==> config.mk <==
export PLATFORM = asap7
export DESIGN_NAME = if_fetch_unit_flat
export DESIGN_NICKNAME = d
export VERILOG_FILES = /design/src/rtl/if_fetch_unit_if.sv /design/src/rtl/if_fetch_unit.sv /design/src/flat_wrapper.sv
export SDC_FILE = /design/constraint.sdc
export NUM_CORES = 1
export LEC_CHECK = 0
export BUFFER_PORTS_ARGS = -buffer_cell BUFx2_ASAP7_75t_R
export CORE_ASPECT_RATIO = 1.25
export CORE_MARGIN = 1.2
export CORE_UTILIZATION = 30
export CORNER = WC
export CTS_BUF_LIST = BUFx2_ASAP7_75t_R
export DETAILED_ROUTE_END_ITERATION = 8
export MAX_ROUTING_LAYER = M5
export PLACE_DENSITY = 0.55
export REMOVE_ABC_BUFFERS = 1
export SLEW_MARGIN = 10
export SYNTH_ARGS = -nofsm -noshare
export SYNTH_HDL_FRONTEND = slang
export SYNTH_SLANG_ARGS = --single-unit
==> constraint.sdc <==
# times in ps, capacitances in fF
create_clock -name i_clk -period 480 [get_ports i_clk]
set_input_delay 48 -clock i_clk [delete_from_list [all_inputs] [get_ports i_clk]]
set_output_delay 48 -clock i_clk [all_outputs]
set_load 2 [all_outputs]
==> src/rtl/if_fetch_unit_if.sv <==
// Instruction-memory request/acknowledge bus between the fetch unit and imem.
// The fetch unit holds req and addr steady until ack. The memory may ack in
// the same cycle as the request (zero-wait) or after any number of waits.
interface if_fetch_unit_if;
   logic        imem_req;
   logic [31:0] imem_addr;
   logic        imem_ack;
   logic [31:0] imem_rdata;

   // Fetch unit side
   modport master (
      output imem_req,
      output imem_addr,
      input  imem_ack,
      input  imem_rdata
   );

   // Instruction memory side
   modport slave (
      input  imem_req,
      input  imem_addr,
      output imem_ack,
      output imem_rdata
   );
endinterface

==> src/rtl/if_fetch_unit.sv <==
// Instruction-fetch stage. It owns the program counter and the IF/ID pipeline
// register, and it fetches from instruction memory over a req/ack bus with
// variable latency.
//
// The FSM has three states:
//   FETCH   - Requests the word at pc. A misaligned pc completes at once with
//             adel set and no bus request.
//   HOLD    - A completed fetch is parked in the hold buffer while ID stalls.
//   DISCARD - A redirect arrived while a request was outstanding. The bus
//             request is kept alive until its ack, and the returned data is
//             dropped.
//
// The next-PC selector is sampled only at hand-off, so a branch delay slot is
// always fetched and delivered without any help from this block.
module if_fetch_unit #(
   parameter logic [31:0] RESET_PC = 32'h0000_0000
) (
   input  logic                   i_clk,
   input  logic                   i_rst,
   // Next-PC selector
   input  logic [31:0]            i_next_pc,
   input  logic                   i_redirect,
   input  logic                   i_stall,
   output logic [31:0]            o_IF_current_pc,
   // Instruction memory bus
   if_fetch_unit_if.master        imem,
   // IF/ID pipeline register
   output logic                   o_ID_valid,
   output logic [31:0]            o_ID_instr,
   output logic [31:0]            o_ID_pc,
   output logic                   o_ID_adel
);

   typedef enum logic [1:0] {
      S_FETCH   = 2'd0,
      S_HOLD    = 2'd1,
      S_DISCARD = 2'd2
   } state_t;

   // Registered state
   state_t      state_q;
   logic [31:0] pc_q;
   logic [31:0] discard_addr_q;

   logic [31:0] buf_instr_q;
   logic [31:0] buf_pc_q;
   logic        buf_adel_q;
   logic        buf_full_q;

   logic        id_valid_q;
   logic [31:0] id_instr_q;
   logic [31:0] id_pc_q;
   logic        id_adel_q;

   // Fetch result for the current cycle
   logic        pc_aligned_d;
   logic        fetch_done_d;
   logic [31:0] fetch_instr_d;
   logic        fetch_adel_d;

   // A misaligned pc never goes onto the bus. It completes immediately as an
   // address-error pseudo-instruction with a zero instruction word.
   assign pc_aligned_d  = (pc_q[1:0] == 2'b00);
   assign fetch_done_d  = (state_q == S_FETCH) && (!pc_aligned_d || imem.imem_ack);
   assign fetch_instr_d = pc_aligned_d ? imem.imem_rdata : 32'h0000_0000;
   assign fetch_adel_d  = !pc_aligned_d;

   // Bus request is decoded from registered state only. Reset masks it, so
   // req stays low during the reset cycle whatever the prior state was.
   always_comb begin
      imem.imem_req  = 1'b0;
      imem.imem_addr = pc_q;
      case (state_q)
         S_FETCH: begin
            imem.imem_req  = pc_aligned_d;
            imem.imem_addr = pc_q;
         end
         S_DISCARD: begin
            imem.imem_req  = 1'b1;
            imem.imem_addr = discard_addr_q;
         end
         default: begin
            imem.imem_req  = 1'b0;
            imem.imem_addr = pc_q;
         end
      endcase
      if (i_rst) begin
         imem.imem_req = 1'b0;
      end
   end

   // Fetch FSM, PC, hold buffer and IF/ID register.
   // Priority order: reset, then redirect, then normal operation.
   always_ff @(posedge i_clk) begin
      if (i_rst) begin
         state_q        <= S_FETCH;
         pc_q           <= RESET_PC;
         discard_addr_q <= 32'h0000_0000;
         buf_instr_q    <= 32'h0000_0000;
         buf_pc_q       <= 32'h0000_0000;
         buf_adel_q     <= 1'b0;
         buf_full_q     <= 1'b0;
         id_valid_q     <= 1'b0;
         id_instr_q     <= 32'h0000_0000;
         id_pc_q        <= 32'h0000_0000;
         id_adel_q      <= 1'b0;
      end else if (i_redirect) begin
         // A kill redirect flushes every IF-side instruction. It overrides
         // both the stall and any completion in this cycle.
         pc_q       <= i_next_pc;
         id_valid_q <= 1'b0;
         buf_full_q <= 1'b0;
         case (state_q)
            S_FETCH: begin
               // An unacked request must still be seen through on the bus.
               // An acked or misaligned fetch is simply dropped.
               if (pc_aligned_d && !imem.imem_ack) begin
                  discard_addr_q <= pc_q;
                  state_q        <= S_DISCARD;
               end
            end
            S_HOLD: begin
               state_q <= S_FETCH;
            end
            S_DISCARD: begin
               // The outstanding request is unchanged. Only pc moves.
               if (imem.imem_ack) begin
                  state_q <= S_FETCH;
               end
            end
            default: begin
               state_q <= S_FETCH;
            end
         endcase
      end else begin
         case (state_q)
            S_FETCH: begin
               if (fetch_done_d) begin
                  if (!i_stall) begin
                     // Hand the fetched word straight to ID.
                     id_valid_q <= 1'b1;
                     id_instr_q <= fetch_instr_d;
                     id_pc_q    <= pc_q;
                     id_adel_q  <= fetch_adel_d;
                     pc_q       <= i_next_pc;
                  end else begin
                     // ID is busy, so park the word. IF/ID keeps its value.
                     buf_instr_q <= fetch_instr_d;
                     buf_pc_q    <= pc_q;
                     buf_adel_q  <= fetch_adel_d;
                     buf_full_q  <= 1'b1;
                     state_q     <= S_HOLD;
                  end
               end else if (!i_stall) begin
                  id_valid_q <= 1'b0;
               end
            end
            S_HOLD: begin
               if (!i_stall) begin
                  id_valid_q <= buf_full_q;
                  id_instr_q <= buf_instr_q;
                  id_pc_q    <= buf_pc_q;
                  id_adel_q  <= buf_adel_q;
                  pc_q       <= i_next_pc;
                  buf_full_q <= 1'b0;
                  state_q    <= S_FETCH;
               end
            end
            S_DISCARD: begin
               // Nothing is handed off here. The stall only decides whether
               // ID sees a bubble or keeps what it has.
               if (!i_stall) begin
                  id_valid_q <= 1'b0;
               end
               if (imem.imem_ack) begin
                  state_q <= S_FETCH;
               end
            end
            default: begin
               state_q <= S_FETCH;
            end
         endcase
      end
   end

   assign o_IF_current_pc = pc_q;
   assign o_ID_valid      = id_valid_q;
   assign o_ID_instr      = id_instr_q;
   assign o_ID_pc         = id_pc_q;
   assign o_ID_adel       = id_adel_q;

endmodule
==> src/flat_wrapper.sv <==
// flat-port wrapper written by rule: the top's interface ports become plain ports
module if_fetch_unit_flat 
#(
   parameter logic [31:0] RESET_PC = 32'h0000_0000
)
  (i_clk, i_rst, i_next_pc, i_redirect, i_stall, o_IF_current_pc, o_ID_valid, o_ID_instr, o_ID_pc, o_ID_adel, imem_imem_req, imem_imem_addr, imem_imem_ack, imem_imem_rdata);
  if_fetch_unit_if imem_i ();
  input  logic i_clk;
  input  logic i_rst;
  input  logic [31:0] i_next_pc;
  input  logic i_redirect;
  input  logic i_stall;
  output logic [31:0] o_IF_current_pc;
  output logic o_ID_valid;
  output logic [31:0] o_ID_instr;
  output logic [31:0] o_ID_pc;
  output logic o_ID_adel;
  output wire logic [$bits(imem_i.imem_req)-1:0] imem_imem_req;
  output wire logic [$bits(imem_i.imem_addr)-1:0] imem_imem_addr;
  input wire logic [$bits(imem_i.imem_ack)-1:0] imem_imem_ack;
  input wire logic [$bits(imem_i.imem_rdata)-1:0] imem_imem_rdata;
  assign imem_imem_req = imem_i.imem_req;
  assign imem_imem_addr = imem_i.imem_addr;
  assign imem_i.imem_ack = imem_imem_ack;
  assign imem_i.imem_rdata = imem_imem_rdata;
  if_fetch_unit #(.RESET_PC(RESET_PC)) u_core (.i_clk(i_clk), .i_rst(i_rst), .i_next_pc(i_next_pc), .i_redirect(i_redirect), .i_stall(i_stall), .o_IF_current_pc(o_IF_current_pc), .imem(imem_i), .o_ID_valid(o_ID_valid), .o_ID_instr(o_ID_instr), .o_ID_pc(o_ID_pc), .o_ID_adel(o_ID_adel));
endmodule
== Word-level counts from Yosys, hierarchy flattened ==
Cells that the tools add are included.

* Flip-flop bits (word level): 198
* Input bits: 69
* Output and inout bits: 131
* Word-level logic and storage cells: 78

* Equal/unequal tests: 11
* Muxes and demuxes: 37
* Bitwise logic cells: 1
* Reduce and logical (&&, ||, !) cells: 18

{| class="wikitable"
|+ Operators by type and width
! kind !! number
|-
| 32-bit 2-to-1 mux || 11
|-
| 32-bit case mux with 2 select lines || 3
|-
| 2-bit 2-to-1 mux || 6
|-
| 3-bit inequality test, second input constant || 4
|-
| 4-bit AND reduction || 3
|-
| 1-bit 2-to-1 mux || 11
|-
| 2-bit inequality test, second input constant || 3
|-
| 1-bit case mux with 2 select lines || 3
|-
| 2-bit case mux with 3 select lines || 1
|-
| 3-bit AND reduction || 2
|-
| 3-bit nonzero test || 2
|-
| 5-bit AND reduction || 1
|-
| 2-bit zero test || 2
|-
| 2-bit case mux with 2 select lines || 1
|-
| 3-bit by 2-bit inequality test with 1-bit output, second input constant || 1
|-
| 1-bit case mux with 3 select lines || 1
|-
| 2-bit by 1-bit == test with 1-bit output, second input constant || 1
|-
| 2-bit == test, second input constant || 1
|-
| 1-bit logical AND || 2
|-
| 1-bit zero test || 2
|-
| 2-bit by 1-bit inequality test with 1-bit output, second input constant || 1
|-
| 2-bit AND reduction || 1
|-
| 2-bit nonzero test || 1
|-
| 2-bit OR reduction || 1
|-
| 2 further kinds || 2
|}

== Longest topological paths before layout ==
Gate-level depths: netlist of run 1.

* Word-level depth: 7
* Depth in mapped cells: 8
* Mapped depth without buffers: 4

== Least setup slack after synthesis of run 1 ==
No wires, ideal clock.

* Path kind: register -> register
* Start: register u_core.pc_q[1], in the netlist u_core.o_IF_current_pc[1]
* End: register u_core.pc_q[10], in the netlist u_core.o_IF_current_pc[10]
* Arrival time: 384.7 ps
* Slack: 68.0 ps
* Cell stages (with the launch flop): 7
* Clock period less this slack: 412.0 ps
* Cell sequence: DFFHQNx1 -> NAND2x1 -> OR5x1 -> NAND2x1 -> BUFx3 -> OA211x2 -> BUFx3

* Cells in the longest elaborated chain, start to end: 6

{| class="wikitable"
|+ RTL lines
! element !! RTL line !! text
|-
| start, declared || if_fetch_unit.sv:42 || <nowiki>logic [31:0] pc_q;</nowiki>
|-
| start signal, assigned || if_fetch_unit.sv:110 || <nowiki>pc_q <= i_next_pc;</nowiki>
|-
| start signal, assigned || if_fetch_unit.sv:145 || <nowiki>pc_q <= i_next_pc;</nowiki>
|-
| start signal, assigned || if_fetch_unit.sv:164 || <nowiki>pc_q <= i_next_pc;</nowiki>
|-
| 2-bit zero test || if_fetch_unit.sv:63 || <nowiki>assign pc_aligned_d = (pc_q[1:0] == 2'b00);</nowiki>
|-
| 1-bit zero test || if_fetch_unit.sv:64 || <nowiki>assign fetch_done_d = (state_q == S_FETCH) && (!pc_aligned_d || imem.imem_ack);</nowiki>
|-
| 1-bit logical OR || if_fetch_unit.sv:64 ||
|-
| 1-bit logical AND || if_fetch_unit.sv:64 ||
|-
| 3-bit by 2-bit inequality test with 1-bit output (no source line) || n/a ||
|-
| 2-bit AND reduction (no source line) || n/a ||
|}

No other way between the ends.
A chain may end at the register's enable or synchronous reset.

== Worst setup path after layout of run 1 ==
* Start: register u_core.state_q[0]
* End: output imem_imem_req

* Cells in the longest elaborated chain, start to end: 3
* Elaborated cells on any way between the ends: 4
* Those cells by class: 1 x eq/ne; 2 x mux; 1 x reduce/logical

{| class="wikitable"
|+ RTL lines
! element !! RTL line !! text
|-
| start, declared || if_fetch_unit.sv:41 || <nowiki>state_t state_q;</nowiki>
|-
| start signal, assigned || if_fetch_unit.sv:96 || <nowiki>state_q <= S_FETCH;</nowiki>
|-
| start signal, assigned || if_fetch_unit.sv:119 || <nowiki>state_q <= S_DISCARD;</nowiki>
|-
| start signal, assigned || if_fetch_unit.sv:123 || <nowiki>state_q <= S_FETCH;</nowiki>
|-
| 2-bit == test or 2-bit zero test (tied branches) || if_fetch_unit.sv:73 || <nowiki>case (state_q)</nowiki>
|-
| 1-bit case mux with 2 select lines (*) || if_fetch_unit.sv:73 ||
|-
| 1-bit 2-to-1 mux (*) || if_fetch_unit.sv:87 || <nowiki>if (i_rst) begin</nowiki>
|-
| end, declared || flat_wrapper.sv:18 || <nowiki>output wire logic [$bits(imem_i.imem_req)-1:0] imem_imem_req;</nowiki>
|}

Mark *: on every way between the ends. The rest lies on a longest branch, timed or not.

==> results of run 1 <==
how the worst max path moves through the flow:
stage	start	end
finish	u_core.state_q[0]	imem_imem_req
global route	u_core.state_q[0]	imem_imem_addr[2]
CTS	u_core.state_q[0]	imem_imem_addr[12]
detailed placement	u_core.o_IF_current_pc[1]	u_core.o_IF_current_pc[13]
global placement	u_core.o_IF_current_pc[1]	u_core.o_IF_current_pc[13]
floorplan	u_core.state_q[1]	u_core.o_ID_instr[31]
through the flow:
| stage | util [%] | worst slack (ps) | hold WS [ps] | instance area, um^2 |
|---|---|---|---|---|
| global placement | 31.6 | 45.1 | 88.3 | 154 |
| CTS | 36.2 | -33.4 | 0.914 | 176 |
| global route | 36.8 | -56.9 | 6.56 | 179 |
| finish | 36.8 | -19.7 | 29.6 | 179 |
| floorplan | - | -858 | 39.3 | 131 |
| detailed placement | 31.6 | 43.3 | 88.0 | 154 |
cells by family after synthesis:
kind of cell	share of synthesized area (%)
compound gates	35.4
buf+inv	18.0
flops	38.9
simple gates	7.67
registers in the layout, summed over array words and instances (netlist names):
name                    count
u_core.discard_addr_q      32
u_core.o_ID_pc             32
u_core.buf_adel_q           1
u_core.o_IF_current_pc     32
u_core.o_ID_valid           1
u_core.buf_instr_q         32
u_core.buf_pc_q            32
u_core.state_q              2
u_core.o_ID_adel            1
u_core.buf_full_q           1
u_core.o_ID_instr          32
worst reg2reg max path: stages (launching register included):
cell and delay, ps:
DFFHQNx1 122, BUFx2 45, NAND2x1 21, OR5x1 89
NAND2x1 38, BUFx2 58, OA211x2 50, BUFx2 26
power by group through the flow:
stage               sequential (mW)  combinational (mW)  clock, mW
global route                  0.441               0.279      0.198
floorplan                     0.453               0.156          0
detailed placement            0.454               0.226          0
global placement              0.454               0.226          0
finish                        0.439               0.265      0.182
CTS                           0.439               0.262      0.187
layout by cell type (no fill, tap or decap), types with 3 or more instances in the layout:
| cell | Yosys | final |
|---|---|---|
| AO32x1 | 32 | 32 |
| AND3x1 | 40 | 40 |
| OR3x1 | 5 | 5 |
| BUFx4f | 1 | 7 |
| NOR2x1 | 35 | 35 |
| AND4x1 | 3 | 3 |
| OA21x2 | 96 | 96 |
| OA211x2 | 94 | 94 |
| NAND2x2 | 1 | 3 |
| INVx6 | 0 | 3 |
| AOI211x1 | 64 | 64 |
| OA22x2 | 31 | 31 |
| INVx4 | 1 | 8 |
| AOI21x1 | 4 | 4 |
| BUFx2 | 184 | 486 |
| INVx1 | 200 | 198 |
| BUFx6f | 3 | 30 |
| DFFHQNx1 | 198 | 196 |
| AO21x1 | 129 | 128 |
| BUFx3 | 44 | 15 |
| NAND2x1 | 37 | 35 |
area by class of cell:
type                       count  area share (%)
inverter                     201            4.98
timing repair buffer         520            22.7
sequential                   198            32.2
clock buffer                  20           0.814
tap                          182            2.96
clock inverter                11           0.545
multi-input combinational    580            35.8
layer usage:
layer  GRT usage (%)  part of all wire, %  vias up
M7                 -                    0        -
M5              2.04                  2.6        0
M4              2.11                  6.8       97
M2              18.1                   41     6500
M3              17.5                   50      601
M1                 -                    -     4595
M6                 -                    0        0
what timing repair did:
action | in CTS | in global routing
hold buffers | 239 | 33
gates cloned | 3 | 0
endpoints found under the hold margin | 105 | 33
setup buffers | 3 | 3
endpoints found under the setup margin | 33 | 76
pin swaps | 7 | 5
resized for setup | 70 | 8
==> impl_metrics.py, run 1 <==
metrics = {
    "run_status": {
        "status": "finished, violations left",
        "violations": "setup timing",
    },
    "floorplan": {
        "die_h_um": 27.3,
        "boundaryPins": 200,
        "row_count": 91,
        "fp.dieArea_um2": 608,
        "design.core.area_um2": 487,
        "die_w_um": 22.3,
        "start_util_pct": 30.5,
    },
    "clock_tree": {
        "ctsHtreeMaxLevel": 4,
        "cts_tree": "done",
        "root_buffer": "BUFx2",
        "clock-sinks": 198,
        "clkTransAtPathRegs_ps": 77,
        "cts_buffers": 17,
        "clkLatencyLatePin_ps": 146,
        "clockBufferDepth": 2,
    },
    "worst_hold_path": {
        "hold_depth": 7,
        "worstHoldStart": "imem_imem_rdata[24]",
        "hold_path_class": "in -> reg",
        "min_to": "u_core.o_ID_instr[24]",
    },
    "worst_setup_path": {
        "critPathKind": "reg -> out",
        "slowest_delay_ps": 112,
        "cp.required_ps": 432,
        "cpMaxStageDelayCell": "DFFHQNx2",
        "crit_family": "buffers and inverters",
        "crit_buf_inv": 3,
        "r2r-start": "u_core.o_IF_current_pc[1]",
        "crit_cells": 4,
        "r2r_setup_slack_ps": 5,
        "r2r-end": "u_core.o_IF_current_pc[15]",
        "crit_path_end_kind": "output pin",
        "cp.arrival_ps": 452,
        "start_kind": "register",
        "cp_max_fo": 11,
        "reg2reg_depth": 7,
        "crit_chain": "BUFx3, BUFx4f, OA211x2, BUFx2",
    },
    "routing": {
        "wirelength_um": 4180,
        "drc": 0,
        "wl_m3_um": 2090,
        "wl_per_cell_um": 2.44,
        "m2Wirelength_um": 1690,
        "route.m4.wl_um": 282,
        "drt_pass1_iterations": 4,
        "drtIter0Drc": 242,
        "antenna_left": 0,
        "via_count": 11800,
        "drt-vias-per-instance": 6.89,
    },
    "yosys": {
        "synth.top_cell.area_share_pct": 38.9,
        "synth_area_leaders": "DFFHQNx1, BUFx2, AO21x1, AOI211x1, OA211x2",
        "synth.distinct_cells": 27,
        "synth_top_area_cell": "DFFHQNx1",
        "synthFlopType": "DFFHQNx1",
        "synth_area_um2": 148,
        "syn_inst": 1211,
        "synth_area_per_cell_um2": 0.122,
        "yosys_warnings": 1,
        "netlist_top_cells_count": "INVx1, DFFHQNx1, BUFx2",
        "synthArstFlopShare_pct": 0,
        "synth_seq_cells": 198,
        "yosysSeqAreaShare_pct": 38.9,
        "synth.most_common_cell": "INVx1",
    },
    "layout": {
        "layoutNonFillerInstCount": 1712,
        "nets": 1587,
        "area_growth_pct": 20.8,
        "seq_area_um2": 57.8,
        "layout-drive-gt1-share_pct": 51.4,
        "multi_input_area_um2": 64.1,
        "antenna_cells": 0,
        "nFillCells": 2384,
    },
    "timing": {
        "slew_headroom_pct": 32.1,
        "fin_skew_ps": 15.2,
        "worstMarginPinSlew_ps": 217,
        "period_share_pct": 104,
        "rsz0062_at_grt": "true",
        "tns_ps": -479,
        "hold_violations": 0,
        "setup_viol": 33,
        "fmax_mhz": 2000,
        "worst_slack_ps": -19.7,
        "slew_violations": 0,
        "fin_crit_ps": 500,
    },
    "global_route": {
        "grt_util_all_layers_pct": 10.7,
        "grt-ovfl-total": 0,
        "grt_first_pass_wirelength_um": 6220,
        "grt_max_degree": 68,
        "grt_pass1_vias": 11100,
    },
    "place": {
        "io_buffers": 199,
        "place_inst": 1400,
        "place.gp.congestion": 0.553,
        "dp_hpwl_um": 2570,
    },
    "power": {
        "leakagePower_nw": 2190,
        "power-per-cell-area_nw_per_um2": 4940,
        "pwr-share-comb_pct": 29.9,
        "p_int_mw": 0.603,
        "vdd_drop_max_uv": 1320,
        "pwr-share-clk_pct": 20.5,
        "p_switching_mw": 0.280,
        "sw_frac_of_total_pct": 31.6,
        "power_mw": 0.885,
        "seq_power_share_pct": 49.5,
    },
    "flow_run": {
        "maxCapViolations": 0,
    },
}
No activity file was read; power rests on OpenSTA's default activity.
==> inputs of run 2 (changes only) <==
- CORE_UTILIZATION: 30 -> 55
- PLACE_DENSITY: 0.55 -> 0.85
==> impl_metrics.py, run 2 (synthesized netlist as in run 1, its figures left out) <==
metrics = {
    "run_status": {
        "status": "finished, violations left",
        "violations": "setup timing",
    },
    "routing": {
        "wl_per_cell_um": 2.25,
        "drt_pass1_iterations": 4,
        "via_count": 11900,
        "wl_m3_um": 1940,
        "route.m4.wl_um": 428,
        "antenna_left": 0,
        "drt-vias-per-instance": 7.26,
        "drtIter0Drc": 269,
        "m2Wirelength_um": 1180,
        "wirelength_um": 3660,
        "drc": 0,
        "top_layer": "M5",
    },
    "timing": {
        "fin_crit_ps": 485,
        "fmax_mhz": 2060,
        "fin_skew_ps": 16.1,
        "hold_ws_ps": 16.1,
        "setup_viol": 20,
        "rsz0062_at_grt": "true",
        "worstMarginPinSlew_ps": 197,
        "slew_violations": 0,
        "hold_violations": 0,
        "worst_slack_ps": -5.20,
        "slew_headroom_pct": 38.3,
        "period_share_pct": 101,
    },
    "clock_tree": {
        "clkLatencyLatePin_ps": 143,
        "clockBufferDepth": 2,
        "cts_buffers": 17,
        "ctsHtreeMaxLevel": 4,
        "clock-sinks": 198,
        "clkTransAtPathRegs_ps": 87,
        "root_buffer": "BUFx2",
        "cts_tree": "done",
    },
    "place": {
        "place_inst": 1352,
        "io_buffers": 199,
        "dp_hpwl_um": 2240,
        "place.gp.congestion": 0.625,
        "dpl_cell_area_um2": 153,
    },
    "layout": {
        "final_core_util_pct": 67.1,
        "nets": 1554,
        "layout_common_cells": "BUFx2, INVx1, DFFHQNx1",
        "layoutNonFillerInstCount": 1632,
        "fin_area_um2": 178,
        "area_growth_pct": 19.7,
        "layout-drive-gt1-share_pct": 50.3,
        "nFillCells": 1185,
        "layout_commonest_cell": "BUFx2",
        "antenna_cells": 0,
    },
    "worst_setup_path": {
        "crit_cells": 5,
        "crit_buf_inv": 3,
        "cp_max_fo": 12,
        "crit_top_cell": "BUFx6f",
        "r2r_setup_slack_ps": 5,
        "crit_chain": "INVx4, NAND2x2, BUFx6f, OA21x2, BUFx6f",
        "reg2reg_depth": 6,
        "start_kind": "register",
        "critPathKind": "reg -> out",
        "r2r-end": "u_core.buf_instr_q[31]",
        "r2r-start": "u_core.state_q[1]",
        "cpMaxStageDelayCell": "DFFHQNx2",
        "cp.required_ps": 432,
        "cp-endpoint": "imem_imem_addr[17]",
        "crit_family": "flip-flops",
        "cp.arrival_ps": 437,
        "worstSetupStartpoint": "u_core.state_q[1]",
        "crit_path_end_kind": "output pin",
        "slowest_delay_ps": 121,
    },
    "global_route": {
        "grt_max_degree": 57,
        "grt_util_all_layers_pct": 15.5,
        "grt_pass1_vias": 11000,
        "grt_first_pass_wirelength_um": 5480,
        "grt-ovfl-total": 0,
    },
    "floorplan": {
        "fp.dieArea_um2": 355,
        "row_count": 67,
        "die_h_um": 20.8,
        "boundaryPins": 200,
        "die_w_um": 17.1,
        "start_util_pct": 56.0,
        "design.core.area_um2": 265,
    },
    "power": {
        "power-per-cell-area_nw_per_um2": 5050,
        "power_mw": 0.898,
        "leakagePower_nw": 2210,
        "vdd_drop_max_uv": 2240,
    },
    "worst_hold_path": {
        "worstHoldStart": "i_stall",
        "hold_path_class": "in -> reg",
    },
    "flow_run": {
        "maxCapViolations": 0,
    },
}
## run 2: repair_timing
action | CTS | global route
endpoints found under the setup margin | 32 | 72
resized for setup | 48 | 51
hold endpoints to repair | 107 | 52
gates cloned | 1 | 1
setup buffers | 4 | 3
hold buffers | 211 | 28
pin swaps | 2 | 4
## run 2: metal layers
layer	vias to the layer above	track usage [%]
M6	0	-
M4	130	3.21
M1	4530	-
M5	0	2.93
M7	-	-
M2	6302	25.1
M3	890	26.1
## run 2: worst min-delay path: stages
cell and delay (ps):
BUFx2 25, BUFx2 34, BUFx2 31, AND4x1 23, OA21x2 34
## run 2: how the worst min path moves through the flow
| stage | to | depth (start not counted) |
|---|---|---|
| floorplan | u_core.buf_adel_q | 1 |
| global placement | u_core.discard_addr_q[1] | 2 |
| detailed placement | u_core.discard_addr_q[1] | 2 |
| CTS | u_core.o_ID_instr[6] | 6 |
| global route | u_core.buf_full_q | 5 |
| finish | u_core.buf_full_q | 5 |
## run 2: area by class of cell
class | instances | area, um^2 | area share (%)
Timing Repair Buffer | 487 | 39.1 | 22.0
Clock buffer | 18 | 1.31 | 0.739
Sequential cell | 198 | 57.8 | 32.5
Multi-Input combinational cell | 580 | 64.0 | 36.0
Inverter | 201 | 8.92 | 5.02
Tap cell | 134 | 3.91 | 2.20
Clock inverter | 14 | 2.54 | 1.43
## run 2: per-stage QoR
step | TNS, ps | setup slack, ps
2_1_floorplan | -96433 | -858
3_3_place_gp | 0 | 45.7
3_5_place_dp | 0 | 42.5
4_1_cts | -2.00 | -1.58
5_1_grt | -717 | -25.5
6_report | -29.4 | -5.20
## run 2: power by group
part	switching, mW	internal, mW	total, mW
logic	0.124	0.137	0.263
clock network	0.146	0.0486	0.195
registers	0.0168	0.422	0.440
==> inputs of run 3 (changes only) <==
- PLACE_DENSITY: 0.85 -> 0.8
==> impl_metrics.py, run 3 (synthesized netlist as in run 1, its figures left out) <==
metrics = {
    "timing": {
        "hold_violations": 0,
        "fmax_mhz": 2060,
        "hold_ws_ps": 14.7,
        "fin_crit_ps": 485,
        "rsz0062_at_grt": "true",
        "slew_violations": 0,
        "worstMarginPinSlew_ps": 278,
        "slew_headroom_pct": 13.3,
        "fin_skew_ps": 16.0,
        "setup_viol": 15,
        "period_share_pct": 101,
        "worst_slack_ps": -5.50,
    },
    "power": {
        "pwr-share-comb_pct": 29.2,
        "p_switching_mw": 0.291,
        "sw_frac_of_total_pct": 32.1,
        "seq_power_share_pct": 48.4,
        "power-per-cell-area_nw_per_um2": 5080,
        "vdd_drop_max_uv": 2200,
        "pwr-share-clk_pct": 22.3,
        "leakagePower_nw": 2200,
        "p_int_mw": 0.614,
    },
    "floorplan": {
        "die_h_um": 20.8,
        "die_w_um": 17.1,
        "boundaryPins": 200,
        "design.core.area_um2": 265,
        "row_count": 67,
        "start_util_pct": 56.0,
        "fp.dieArea_um2": 355,
    },
    "global_route": {
        "grt_max_degree": 68,
        "grt-ovfl-total": 0,
        "grt_first_pass_wirelength_um": 5520,
        "grt_pass1_vias": 11100,
        "grt_util_all_layers_pct": 15.5,
    },
    "routing": {
        "route.m4.wl_um": 396,
        "wl_per_cell_um": 2.19,
        "drtIter0Drc": 197,
        "wl_m3_um": 1850,
        "via_count": 11800,
        "m2Wirelength_um": 1210,
        "drt_pass1_iterations": 4,
        "drc": 0,
        "antenna_left": 0,
        "drt-vias-per-instance": 7.26,
        "wirelength_um": 3550,
    },
    "layout": {
        "layout-drive-gt1-share_pct": 50.1,
        "fin_area_um2": 178,
        "area_growth_pct": 20.3,
        "antenna_cells": 0,
        "layout_commonest_cell": "BUFx2",
        "nets": 1548,
        "final_core_util_pct": 67.4,
        "layout_common_cells": "BUFx2, INVx1, DFFHQNx1",
    },
    "clock_tree": {
        "root_buffer": "BUFx2",
        "cts_buffers": 17,
        "clock-sinks": 198,
        "clkLatencyLatePin_ps": 143,
        "cts_tree": "done",
        "clkTransAtPathRegs_ps": 83,
        "ctsHtreeMaxLevel": 4,
        "clockBufferDepth": 2,
    },
    "worst_setup_path": {
        "crit_path_end_kind": "output pin",
        "slowest_delay_ps": 120,
        "critPathKind": "reg -> out",
        "cp.arrival_ps": 438,
        "crit_top_cell": "BUFx6f",
        "cpMaxStageDelayCell": "DFFHQNx2",
        "cp_max_fo": 12,
        "start_kind": "register",
        "crit_family": "flip-flops",
        "reg2reg_depth": 8,
        "crit_cells": 5,
        "cp.required_ps": 432,
        "crit_chain": "BUFx6f, NAND2x2, BUFx6f, OA21x2, BUFx3",
        "crit_buf_inv": 3,
    },
    "place": {
        "pre_cts_ws_ps": 53.0,
        "dp_hpwl_um": 2110,
        "dpl_cell_area_um2": 152,
        "place.gp.congestion": 0.576,
        "io_buffers": 199,
    },
    "worst_hold_path": {
        "hold_depth": 5,
        "hold_path_class": "in -> reg",
    },
    "run_status": {
        "violations": "setup timing",
        "status": "finished, violations left",
    },
    "flow_run": {
        "maxCapViolations": 0,
    },
}
[run 3: timing repair]
action,4_1_cts,5_1_grt
cloned,1,0
endpoints found under the setup margin,33,132
pin swaps,0,1
setup buffers,5,2
resized for setup,87,20
hold endpoints to repair,101,21
hold buffers,217,21
[run 3: area by class of cell]
cell class	instances	area, um^2
clock buffer	18	1.31
clock inverter	14	3.19
fill	1227	86.3
inverter	201	8.92
multi-input combinational	580	64.0
sequential	198	57.8
tap	134	3.91
timing repair buffer	481	39.3
[run 3: final timing paths]
kind | start | to | slack [ps]
max | u_core.state_q[0] | imem_imem_addr[6] | -5
min | i_redirect | u_core.buf_full_q | 15
min reg2reg | u_core.discard_addr_q[0] | u_core.discard_addr_q[0] | 90
max reg2reg | u_core.state_q[0] | u_core.o_ID_instr[4] | 7
[run 3: worst min-delay path: stages]
cell and delay, ps:
BUFx2 21, BUFx2 35, BUFx2 36, NOR2x1 21, OA21x2 28
[run 3: power by group through the flow]
stage,sequential (mW),combinational [mW],clock [mW]
final,0.439,0.265,0.202
after global placement,0.454,0.218,0
after CTS,0.439,0.258,0.204
after floorplan,0.453,0.156,0
after detailed placement,0.454,0.220,0
after global routing,0.442,0.277,0.215
[run 3: per-stage QoR]
step | total power, mW | setup TNS (ps) | instances
5_1_grt | 0.934 | -800 | 1626
3_5_place_dp | 0.674 | 0 | 1348
6_report | 0.907 | -47.5 | 1626
3_3_place_gp | 0.672 | 0 | 1348
4_1_cts | 0.901 | -152 | 1603
2_1_floorplan | 0.609 | -96433 | 979
[run 3: routing by layer]
layer | up-vias | share of wire [%] | GRT usage, %
M4 | 126 | 11 | 3.08
M7 | - | 0 | -
M2 | 6308 | 34 | 26.4
M3 | 853 | 52 | 25.5
M6 | 0 | 0 | -
M5 | 0 | 2.6 | 2.50
M1 | 4518 | - | -
